--- config.mk ---
export PLATFORM = asap7
export DESIGN_NAME = nr4sd_serial_encoder
export DESIGN_NICKNAME = d
export VERILOG_FILES = /design/src/rtl/nr4sd_serial_encoder.sv
export SDC_FILE = /design/constraint.sdc
export NUM_CORES = 1
export LEC_CHECK = 0
export ABC_AREA = 1
export BUFFER_PORTS_ARGS = -buffer_cell BUFx2_ASAP7_75t_R
export CAP_MARGIN = 20
export CORE_MARGIN = 3
export CORE_UTILIZATION = 45
export CORNER = WC
export DETAILED_ROUTE_END_ITERATION = 8
export GPL_TIMING_DRIVEN = 0
export HOLD_SLACK_MARGIN = 2.0
export PLACE_DENSITY = 0.72
export SLEW_MARGIN = 25
export SYNTH_ARGS = -nofsm -noshare
export SYNTH_HDL_FRONTEND = slang
export SYNTH_SLANG_ARGS = --single-unit
--- constraint.sdc ---
# times in ps, capacitances in fF
create_clock -name clk -period 555 [get_ports clk]
set_input_delay 55.5 -clock clk [delete_from_list [all_inputs] [get_ports clk]]
set_output_delay 55.5 -clock clk [all_outputs]
set_load 3 [all_outputs]
--- src/rtl/nr4sd_serial_encoder.sv ---
// nr4sd_serial_encoder
// Digit-serial radix-4 recoder for a sequential multiplier. It accepts one
// W-bit operand over a valid/ready handshake and streams its recoding
// LSB-first, one digit per cycle.
//
// Digit encodings:
//   - Non-final digits are NR4SD+ (nm, np), with value 2*np - nm in {-1,0,1,2}.
//   - The final digit is Modified-Booth (sign, one, two), with value in {-2..2}.
//   - Unsigned mode emits one extra digit, so that the final carry is absorbed
//     by a Modified-Booth digit taken over the zero-extended top bits.
//
// Ports:
//   clk, rst       clock; asynchronous active-high reset
//   in_valid       operand offered
//   in_ready       encoder can accept an operand (combinational from out_ready)
//   in_data        W-bit operand
//   in_unsigned    treat in_data as unsigned (sampled at accept)
//   out_valid      digit present on out_*
//   out_ready      consumer takes the digit
//   out_nm/out_np  NR4SD+ bits (0 on the final digit)
//   out_sign/out_one/out_two  Modified-Booth bits (0 on non-final digits)
//   out_last       current digit is the final one
//   out_idx        digit index j (weight 4^j)
module nr4sd_serial_encoder #(
   parameter int unsigned W  = 32,
   parameter int unsigned IW = $clog2(W/2+1)
) (
   input  logic          clk,
   input  logic          rst,
   input  logic          in_valid,
   output logic          in_ready,
   input  logic [W-1:0]  in_data,
   input  logic          in_unsigned,
   output logic          out_valid,
   input  logic          out_ready,
   output logic          out_nm,
   output logic          out_np,
   output logic          out_sign,
   output logic          out_one,
   output logic          out_two,
   output logic          out_last,
   output logic [IW-1:0] out_idx
);

   localparam int unsigned SW = W + 2;
   localparam logic [IW-1:0] LAST_IDX_S = IW'(W/2 - 1);
   localparam logic [IW-1:0] LAST_IDX_U = IW'(W/2);

   typedef enum logic {
      IDLE = 1'b0,
      RUN  = 1'b1
   } state_t;

   state_t        state;
   state_t        state_nxt;
   logic [SW-1:0] sr;
   logic          c;
   logic [IW-1:0] idx;
   logic          u;

   logic run;
   logic last;
   logic accept;
   logic digit_hs;
   logic a0;
   logic a1;
   logic nr_nm;
   logic nr_np;
   logic nr_t;
   logic c_nxt;
   logic mb_b1;
   logic mb_b0;
   logic mb_sign;
   logic mb_one;
   logic mb_two;

   // Handshake and stream-position decode
   assign run      = (state == RUN);
   assign last     = run & (idx == (u ? LAST_IDX_U : LAST_IDX_S));
   assign digit_hs = run & out_ready;
   assign in_ready = ~run | (last & out_ready);
   assign accept   = in_valid & in_ready;

   // NR4SD+ digit from the low operand pair and the incoming carry
   assign a0    = sr[0];
   assign a1    = sr[1];
   assign nr_nm = a0 ^ c;
   assign nr_t  = a0 | c;
   assign nr_np = a1 ^ nr_t;
   assign c_nxt = a1 & nr_t;

   // Modified-Booth final digit; in unsigned mode the pair is the zero extension
   assign mb_b1   = sr[1] & ~u;
   assign mb_b0   = sr[0] & ~u;
   assign mb_sign = mb_b1;
   assign mb_one  = mb_b0 ^ c;
   assign mb_two  = (mb_b1 & ~mb_b0 & ~c) | (~mb_b1 & mb_b0 & c);

   // Digit outputs decode registered state only; all-zero while idle
   assign out_valid = run;
   assign out_last  = last;
   assign out_nm    = run & ~last & nr_nm;
   assign out_np    = run & ~last & nr_np;
   assign out_sign  = last & mb_sign;
   assign out_one   = last & mb_one;
   assign out_two   = last & mb_two;
   assign out_idx   = run ? idx : '0;

   // State register
   always_ff @(posedge clk or posedge rst) begin
      if (rst) begin
         state <= IDLE;
      end else begin
         state <= state_nxt;
      end
   end

   // Next state; a new accept on the final handshake keeps RUN with no bubble
   always_comb begin
      state_nxt = state;
      case (state)
         IDLE: begin
            if (in_valid) begin
               state_nxt = RUN;
            end
         end
         RUN: begin
            if (digit_hs && last && !in_valid) begin
               state_nxt = IDLE;
            end
         end
         default: begin
            state_nxt = IDLE;
         end
      endcase
   end

   // Operand shift register, carry, digit index and mode flag
   always_ff @(posedge clk or posedge rst) begin
      if (rst) begin
         sr  <= '0;
         c   <= 1'b0;
         idx <= '0;
         u   <= 1'b0;
      end else if (accept) begin
         sr  <= {2'b00, in_data};
         c   <= 1'b0;
         idx <= '0;
         u   <= in_unsigned;
      end else if (digit_hs && !last) begin
         sr  <= sr >> 2;
         c   <= c_nxt;
         idx <= idx + IW'(1);
      end
   end

endmodule

# Word level (Yosys, flattened, before mapping)
# Index checks and enable logic that the tools add are counted.
[word_totals]
register_bits = 42
inputBits = 37
[op_classes]
addsub = 1
eq_ne = 1
muxes = 11
bitwise = 29
n_reduce_logical = 6
[ops]
columns = ["op", "n"]
rows = [
  ["$mux 34", 2],
  ["$mux 5", 4],
  ["$and 1x1->1", 17],
  ["$not 1->1", 6],
  ["$add 5x1->5 const B", 1],
  ["$eq 5x5->1", 1],
  ["$mux 1", 4],
  ["$logic_and 1x1->1", 3],
  ["$or 1x1->1", 3],
  ["$xor 1x1->1", 3],
  ["$logic_not 1->1", 2],
  ["$pmux 1 s2", 1],
  ["$reduce_bool 2->1", 1],
]

# Longest topological paths before layout
# Gate-level depths: netlist of the first run.
[depth]
word_depth = 7
mapped_depth = 9
mapped_depth_nobuf = 7

# Least setup slack after synthesis of the first run
# No wires, ideal clock.
[synth_path]
kind = "reg2out"
start = "register idx[0]"
end = "output port out_one"
arrival_ps = 364.1
slack_ps = 135.4
path_stages_with_launch = 7
n_path_buf = 1
path_cell_list = "DFFASRHQNx1 AND2x2 NAND3x2 NAND2x1 AND2x2 OA211x2 BUFx2"
[synth_via]
elab_chain_cells = 3
[synth_rtl]
columns = ["element", "line", "rtl"]
rows = [
  ["from (decl)", "58", "logic [IW-1:0] idx;"],
  ["from (signal assigned)", "153", "idx <= idx + IW'(1);"],
  ["$eq 5x5->1", "79", "assign last = run & (idx == (u ? LAST_IDX_U : LAST_IDX_S));"],
  ["$and 1x1->1", "79", ""],
  ["named net out_last", "41", "output logic out_last,"],
  ["$and 1x1->1", "105", "assign out_one = last & mb_one;"],
  ["to (decl)", "39", "output logic out_one,"],
]
# The timed path passes the listed nets, and every way through them passes these cells.

# Worst setup path in the final report of the first run
[layout_path]
start = "register idx[1]"
end = "output port out_one"
[layout_via]
elab_chain_cells = 3
[layout_rtl]
columns = ["element", "line"]
rows = [
  ["$eq 5x5->1", "79"],
  ["$and 1x1->1", "79"],
  ["$and 1x1->1", "105"],
]
# No other way between the ends.

==> flow_summary.toml, run 1 <==
[routing]
via_per_inst = 5.69
wl_m3_um = 365
drt-pass1-iter-count = 3
wl_per_cell_um = 1.68
drt_iter0_markers = 50
wl_m2_um = 328
via_count = 2805
route.detailed.drc = 0
wirelength_um = 826
m4WireLength_um = 74
ant_nets = 0

[clock_network]
cts-buffers-inserted = 5
h-tree-depth = 2
cts-root-buf = "BUFx2"
clkLatencyLatePin_ps = 83
clkSinkCount = 40
clockBufferDepth = 2
cts_tree = "built"
clk_pin_slew_ps = 64

[min_path]
min_path_type = "in -> reg"

[outcome]
outcome = "complete, no violations"

[yosys]
synth.distinct_cells = 26
synthCells = 283
synth-seq-area-share_pct = 36.8
ys_ff_latch = 40
synth_area_per_cell_um2 = 0.145
synth_area_um2 = 41.2
synth_warnings = 1

[power]
p_leak_nw = 553
p_seq_share_pct = 33.6
p_switching_w = 0.000126
power_density_mw_per_mm2 = 5600
clockPowerShare_pct = 12.8
irDropWorstVdd_uv = 2070
swShare_pct = 42.5
p_total_w = 0.000296
p_int_w = 0.000170
power_frac_comb_pct = 53.6

[cells_and_area]
utilization_pct = 60.6
finalNetCount = 461
final_cell_area_um2 = 52.9
mostFrequentLayoutCells = "106 x BUFx2, 68 x OAI21x1, 43 x INVx1, 40 x DFFASRHQNx1, 40 x TIEHIx1"
drive_above_1_share_pct = 34.8
area_growth_pct = 28.5
antennaDiodeCount = 0
final_common_cell = "BUFx2"

[grt]
grt_usage_pct = 4.22
first_global_vias = 2735
gr-total-overflow = 0
grt_max_degree = 18
grt_pass1_wl_um = 1340

[worst_setup_path]
reg2regPathDepth = 9
worstPathArrival_ps = 479
cp.required_ps = 500
cp-start-kind = "flip-flop"
r2r_start = "idx[3]$_DFFE_PP0P_"
cp-startpoint = "idx[1]$_DFFE_PP0P_"
path_class = "reg -> out"
crit_path_end_kind = "output pin"
rr_endpoint = "sr[28]$_DFFE_PP0P_"
r2r_slack_ps = 118
crit_fanout = 4
critPathCapture = "out_one"

[timing]
slew_headroom_pct = 52.0
layout_setup_ws_ps = 20.9
skew_ps = 9.66
worst_pin_slew_ps = 154
finalMaxSlewViolations = 0
rsz0062_at_grt = "false"
finalCritPeriodShare_pct = 96.2
setup_tns_ps = 0
hold_viol = 0
fmax_mhz = 1870
setup_viol = 0
period_minus_slack_ps = 534

[place]
pre_cts_ws_ps = 106
portBuffers = 49
gp_congestion = 0.518
placement.cell_area_um2 = 48.9
dp_hpwl_um = 644

[die]
start_util_pct = 47.2
pin_count = 50
fp.dieH_um = 15.6
core_um2 = 87.2
die_x_um = 15.6
dieArea_um2 = 242
rows = 34

[flow_run]
maxCapViolCount = 0
-- cell type report --
type	count	area, µm²
Timing Repair Buffer	95	7.22
Fill cell	499	34.4
Sequential cell	40	15.2
Clock inverter	2	0.160
Tie cell	40	1.75
Buffer	19	2.54
Multi-Input combinational cell	176	21.3
Tap cell	68	1.98
Inverter	47	2.23
Clock buffer	6	0.569
-- how the worst min path moves through the flow --
stage / startpoint / end / cells past startpoint
after floorplan: in_unsigned / u$_DFFE_PP0P_ / 2
after global placement: sr[30]$_DFFE_PP0P_ / sr[30]$_DFFE_PP0P_ / 1
after detailed placement: rst / sr[18]$_DFFE_PP0P_ / 2
after CTS: in_data[28] / sr[28]$_DFFE_PP0P_ / 3
after global routing: in_data[31] / sr[31]$_DFFE_PP0P_ / 4
final: in_data[31] / sr[31]$_DFFE_PP0P_ / 4
-- kinds of logic (layout without fill, tap and decap cells) --
family	Yosys count	after routing	synth area share, %
simple gates	95	95	28.1
other cells	1	40	0.106
flops	40	40	36.8
buf+inv	66	169	11.5
xor+xnor	3	3	1.17
compound gates	78	78	22.3
-- routing by layer --
layer / GRT usage, % / share of wire, % / vias to the layer above
M1: - / - / 1141
M2: 9.44 / 40 / 1536
M3: 7.40 / 44 / 101
M4: 1.99 / 9.0 / 27
M5: 1.90 / 6.9 / 0
M6: 0 / 0 / 0
M7: 0 / 0 / -
-- power by group through the flow --
stage	Clock [W]	Sequential (W)	Combinational, W
finish	0.0000378	0.0000995	0.000159
CTS	0.0000387	0.000101	0.000152
global route	0.0000407	0.000101	0.000168
floorplan	0	0.000101	0.000125
detailed placement	0	0.000103	0.000148
global placement	0	0.000103	0.000145
-- state kept, by name, summed over array words and instances (netlist names) --
| register | flops |
|---|---|
| c | 1 |
| idx | 5 |
| out_valid | 1 |
| sr | 32 |
| u | 1 |
-- synth_stat cells (all sizes together) --
cell        n  area share (%)
AND2        5             1.1
AND3        4            0.85
AO21        1            0.21
AOI21       3            0.85
BUF        19             6.2
DFFASRHQN  40              37
INV        47             5.3
NAND2      42             9.9
NAND3       3             2.1
NOR2        9             2.1
NOR3       30              12
OA21        1            0.25
OA211       1            0.28
OAI21      68              19
OAI22       4             1.4
OR2         1            0.21
OR3         1            0.21
TIEHI       1            0.11
XOR2        3             1.2
-- stage by stage --
step                instances  hold slack [ps]
CTS                       483             2.25
finish                    493             12.0
global placement          439             81.9
detailed placement        441             73.6
global route              493             6.06
floorplan                 322             59.9
-- worst max-delay path, stage by stage, from the launching register on --
cell         delay, ps
DFFASRHQNx1        134
AND2x4              51
NAND3x2             27
NAND2x1             25
AND2x2              39
OA211x2             54
BUFx2               30
BUFx2               35
-- repair_timing --
action / 4_1_cts / 5_1_grt
setup endpoints to repair: 0 / 1
hold buffers: 34 / 1
setup buffers: 0 / 9
resized for setup: 0 / 1
hold endpoints to repair: 41 / 1
Note: power is estimated with default switching activity, not from simulation.
==> run 2: changes to the inputs <==
--- a/config.mk
+++ b/config.mk
@@ -14,7 +14,7 @@
 export DETAILED_ROUTE_END_ITERATION = 8
 export GPL_TIMING_DRIVEN = 0
 export HOLD_SLACK_MARGIN = 2.0
-export PLACE_DENSITY = 0.72
+export PLACE_DENSITY = 0.75
 export SLEW_MARGIN = 25
 export SYNTH_ARGS = -nofsm -noshare
 export SYNTH_HDL_FRONTEND = slang
==> constraint.sdc (replaced) <==
# times in ps, capacitances in fF
create_clock -name clk -period 440 [get_ports clk]
set_input_delay 44 -clock clk [delete_from_list [all_inputs] [get_ports clk]]
set_output_delay 44 -clock clk [all_outputs]
set_load 3 [all_outputs]
==> flow_summary.toml, run 2 (synthesis results as in run 1) <==
[die]
start_util_pct = 47.2
dieArea_um2 = 242
fp.dieH_um = 15.6
pin_count = 50
die_x_um = 15.6
core_um2 = 87.2
rows = 34

[worst_setup_path]
cp_slowest_stage_delay_ps = 119
worstPathArrival_ps = 424
path_class = "reg -> out"
critPathTopFamily = "flip-flops"
cp_slowest_cell = "DFFASRHQNx1"
cp-start-kind = "flip-flop"
crit_top_cell = "BUFx6f"
crit_fanout = 4
worstPathCellList = "AND2x2, NAND3x2, NAND2x1, BUFx3, AOI21x1, BUFx6f, INVx4, BUFx6f"
crit_path_end_kind = "output pin"
cp.required_ps = 396
cp_num_buf_inv = 4

[place]
portBuffers = 49
gp_congestion = 0.518
dp_hpwl_um = 646
pre_cts_ws_ps = 1.21
place_inst = 441

[timing]
fmax_mhz = 2140
hold_viol = 0
slew_headroom_pct = 39.6
period_minus_slack_ps = 468
worst_pin_slew_ps = 193
skew_ps = 7.66
finalCritPeriodShare_pct = 106
finalMaxSlewViolations = 0
rsz0062_at_grt = "true"
layout_setup_ws_ps = -27.6
setup_viol = 41

[cells_and_area]
largestRegisters = "sr x32, idx x5"
antennaDiodeCount = 0
finalNetCount = 474
final_common_cell = "BUFx2"
area_growth_pct = 35.7
fill_cells = 448
largest_reg_flops = 32
drive_above_1_share_pct = 37.4
mostFrequentLayoutCells = "104 x BUFx2, 68 x OAI21x1, 42 x INVx1, 40 x DFFASRHQNx1, 40 x TIEHIx1"
fin_cells = 506
regMostFlops = "sr"

[routing]
wl_m3_um = 398
drt-pass1-iter-count = 4
route.detailed.drc = 0
wl_m2_um = 326
wirelength_um = 860
via_count = 2869
wl_per_cell_um = 1.70
drt_iter0_markers = 36
top_layer_used = "M5"
via_per_inst = 5.67
m4WireLength_um = 78
ant_nets = 0

[clock_network]
clk_pin_slew_ps = 56
cts_tree = "built"
clkSinkCount = 40
clkLatencyLatePin_ps = 80
clockBufferDepth = 2
cts-buffers-inserted = 5
h-tree-depth = 2
cts-root-buf = "BUFx2"

[grt]
first_global_vias = 2827
grt_usage_pct = 4.21
grt_pass1_wl_um = 1340
grt_max_degree = 20
gr-total-overflow = 0

[power]
irDropWorstVdd_uv = 2840
p_leak_nw = 656
power_density_mw_per_mm2 = 6910

[flow_run]
maxCapViolCount = 0

[min_path]
min_path_type = "in -> reg"

[outcome]
failed_checks = "negative setup slack"
outcome = "finished, violations left"
## run 2: cell types whose count changed in the layout (fill, tap and decap cells not counted)
cell     delta
BUFx12f     +8
BUFx3       +6
BUFx6f      +4
BUFx10      -2
BUFx2       -2
NOR3x1      -2
NOR3x2      +2
BUFx8       +1
INVx1       -1
INVx3       -1
## run 2: path summary, 6_finish.rpt
kind / from / to / slack [ps] / depth (start not counted)
worst max-delay path: idx[4]$_DFFE_PP0P_ / in_ready / -28 / 8
max in group asynchronous: rst / sr[24]$_DFFE_PP0P_ / 341 / 5
min in group asynchronous: rst / sr[14]$_DFFE_PP0P_ / 15 / 4
worst min-delay path: in_data[30] / sr[30]$_DFFE_PP0P_ / 9 / 4
worst max register to register: idx[4]$_DFFE_PP0P_ / sr[22]$_DFFE_PP0P_ / -26 / 11
worst min register to register: sr[30]$_DFFE_PP0P_ / sr[30]$_DFFE_PP0P_ / 81 / 1
## run 2: layer usage
metal,global-route usage (%),up-vias
M1,-,1165
M2,8.81,1560
M3,7.87,111
M4,1.99,33
M5,1.92,0
M6,0,0
M7,0,-
## run 2: worst min-delay path, cell delays in order
cell	delay, ps
BUFx2	24
BUFx2	27
INVx1	13
OAI22x1	13
## run 2: timing repair
item / CTS / global route
hold buffers: 35 / 0
endpoints found under the setup margin: 31 / 41
setup buffers: 15 / 4
hold endpoints to repair: 42 / 0
gates resized for setup: 26 / 12
gates cloned: 1 / 3
pin swaps: 5 / 11
## run 2: final cells by class
| cell class | count | area (µm²) | area share, % |
|---|---|---|---|
| buffer | 18 | 2.81 | 5.04 |
| clock buffer | 8 | 0.685 | 1.23 |
| inverter | 47 | 2.27 | 4.07 |
| multi-input combinational | 176 | 21.5 | 38.6 |
| sequential | 40 | 15.2 | 27.1 |
| tap | 68 | 1.98 | 3.55 |
| tie | 40 | 1.75 | 3.13 |
| timing repair buffer | 109 | 9.65 | 17.3 |
## run 2: where the power goes
part	leakage (nW)	switching [W]	internal, W
combinational	565	0.000120	0.0000958
clock	9.90	0.0000271	0.0000185
sequential	81.8	0.0000137	0.000110
total	656	0.000161	0.000225
## run 2: stage by stage
step	hold slack [ps]	instance area, µm²	power [W]	TNS (ps)	util (%)
2_1_floorplan	48.4	42.9	0.000286	0	-
3_3_place_gp	76.3	48.4	0.000313	0	55.5
3_5_place_dp	59.0	49.0	0.000317	0	56.1
4_1_cts	6.86	54.4	0.000381	-728	62.3
5_1_grt	3.88	55.9	0.000402	-1467	64.0
6_report	8.56	55.9	0.000386	-813	64.0
==> run 3: changes to the inputs <==
--- a/config.mk
+++ b/config.mk
@@ -11,6 +11,7 @@
 export CORE_MARGIN = 3
 export CORE_UTILIZATION = 45
 export CORNER = WC
+export CTS_BUF_LIST = BUFx16f_ASAP7_75t_R
 export DETAILED_ROUTE_END_ITERATION = 8
 export GPL_TIMING_DRIVEN = 0
 export HOLD_SLACK_MARGIN = 2.0
==> flow_summary.toml, run 3 (synthesis results as in run 1) <==
[routing]
wl_per_cell_um = 1.78
ant_nets = 0
drt_iter0_markers = 62
via_per_inst = 5.73
wl_m2_um = 320
drt-pass1-iter-count = 4
wl_m3_um = 385
via_count = 2726
m4WireLength_um = 83
route.detailed.drc = 0
wirelength_um = 849
top_layer_used = "M5"

[place]
dp_hpwl_um = 646
pre_cts_ws_ps = 1.21
portBuffers = 49
gp_congestion = 0.518

[grt]
grt_pass1_wl_um = 1280
gr-total-overflow = 0
first_global_vias = 2595
grt_usage_pct = 4.06
grt_max_degree = 20

[min_path]
min_path_type = "in -> reg"

[clock_network]
cts-buffers-inserted = 5
cts-root-buf = "BUFx16f"
clk_pin_slew_ps = 15
cts_tree = "built"
clockBufferDepth = 2
h-tree-depth = 2
clkSinkCount = 40
clkLatencyLatePin_ps = 55

[timing]
layout_setup_ws_ps = 4.79
period_minus_slack_ps = 435
setup_viol = 0
finalMaxSlewViolations = 0
hold_viol = 0
fmax_mhz = 2300
slew_headroom_pct = 45.2
skew_ps = 2.92
whs_ps = 17.4
finalCritPeriodShare_pct = 98.9
rsz0062_at_grt = "true"
worst_pin_slew_ps = 175
setup_tns_ps = 0

[cells_and_area]
mostFrequentLayoutCells = "71 x BUFx2, 68 x OAI21x1, 44 x INVx1, 40 x DFFASRHQNx1, 40 x TIEHIx1"
largest_reg_flops = 32
area_growth_pct = 34.2
largestRegisters = "sr x32, idx x5"
final_common_cell = "BUFx2"
finalNetCount = 444
antennaDiodeCount = 0
drive_above_1_share_pct = 33.6
utilization_pct = 63.3
regMostFlops = "sr"

[die]
pin_count = 50
fp.dieH_um = 15.6
die_x_um = 15.6
rows = 34
core_um2 = 87.2
dieArea_um2 = 242
start_util_pct = 47.2

[flow_run]
maxCapViolCount = 0

[power]
irDropWorstVdd_uv = 2820
p_total_w = 0.000436
power_density_mw_per_mm2 = 7890
p_leak_nw = 646

[worst_setup_path]
worstPathArrival_ps = 457
cp-start-kind = "flip-flop"
cp.required_ps = 462
crit_fanout = 5
crit_path_end_kind = "flip-flop"
path_class = "reg -> reg"

[outcome]
outcome = "complete, no violations"
run 3: cell types whose count changed in the layout (fill, tap and decap cells not counted), sizes merged:
cell / change
INV: +3
BUF: -33
run 3: report_power, final:
part / switching [W] / internal (W) / leakage, nW
logic: 0.000121 / 0.0000929 / 527
registers: 0.0000138 / 0.000112 / 81.8
clock network: 0.0000340 / 0.0000623 / 36.8
total: 0.000169 / 0.000267 / 646
run 3: timing repair:
item / in CTS / in global routing
setup buffers: 14 / 11
gates cloned: 0 / 2
endpoints found under the hold margin: 5 / 0
setup endpoints to repair: 7 / 34
hold buffers: 1 / 0
pin swaps: 4 / 25
gates resized for setup: 11 / 22
run 3: routing by layer:
metal  track usage [%]  up-vias
M4                2.20       30
M3                7.19      116
M1                   -     1101
M6                   0        0
M7                   0        -
M2                8.56     1479
M5                2.08        0
run 3: per-stage QoR:
stage | cell area, µm² | instances
2_1_floorplan | 42.9 | 322
3_3_place_gp | 48.4 | 439
3_5_place_dp | 49.0 | 441
4_1_cts | 52.2 | 463
5_1_grt | 55.2 | 476
6_report | 55.2 | 476
run 3: worst max-delay path, stage by stage, from the launching register on:
cell and delay, ps:
DFFASRHQNx1 105, AND2x2 51, NAND3x2 27, NAND2x1 21, BUFx3 30, AOI21x1 21, BUFx6f 39, BUFx12f 31
BUFx12f 31, NOR3x2 18, OAI21x1 23
run 3: area by class of cell:
class | instances | area (µm²)
well taps | 68 | 1.98
tie cells | 40 | 1.75
multi-input cells | 176 | 22.2
inverters | 47 | 2.29
plain buffers | 18 | 3.05
repair buffers | 79 | 7.06
fillers | 418 | 32.0
flip-flops and latches | 40 | 15.2
clock buffers | 5 | 1.60
clock inverters | 3 | 0.146
run 3: worst paths after layout:
path                       slack [ps]  cells past startpoint                  to                from
setup / recovery                    5                     10  sr[21]$_DFFE_PP0P_  idx[4]$_DFFE_PP0P_
hold reg to reg                    82                      1  sr[30]$_DFFE_PP0P_  sr[30]$_DFFE_PP0P_
hold / removal                     17                      3  sr[30]$_DFFE_PP0P_         in_data[30]
max in group asynchronous         340                      4  idx[1]$_DFFE_PP0P_                 rst
setup reg to reg                    5                     10  sr[21]$_DFFE_PP0P_  idx[4]$_DFFE_PP0P_
min in group asynchronous          27                      3  sr[14]$_DFFE_PP0P_                 rst
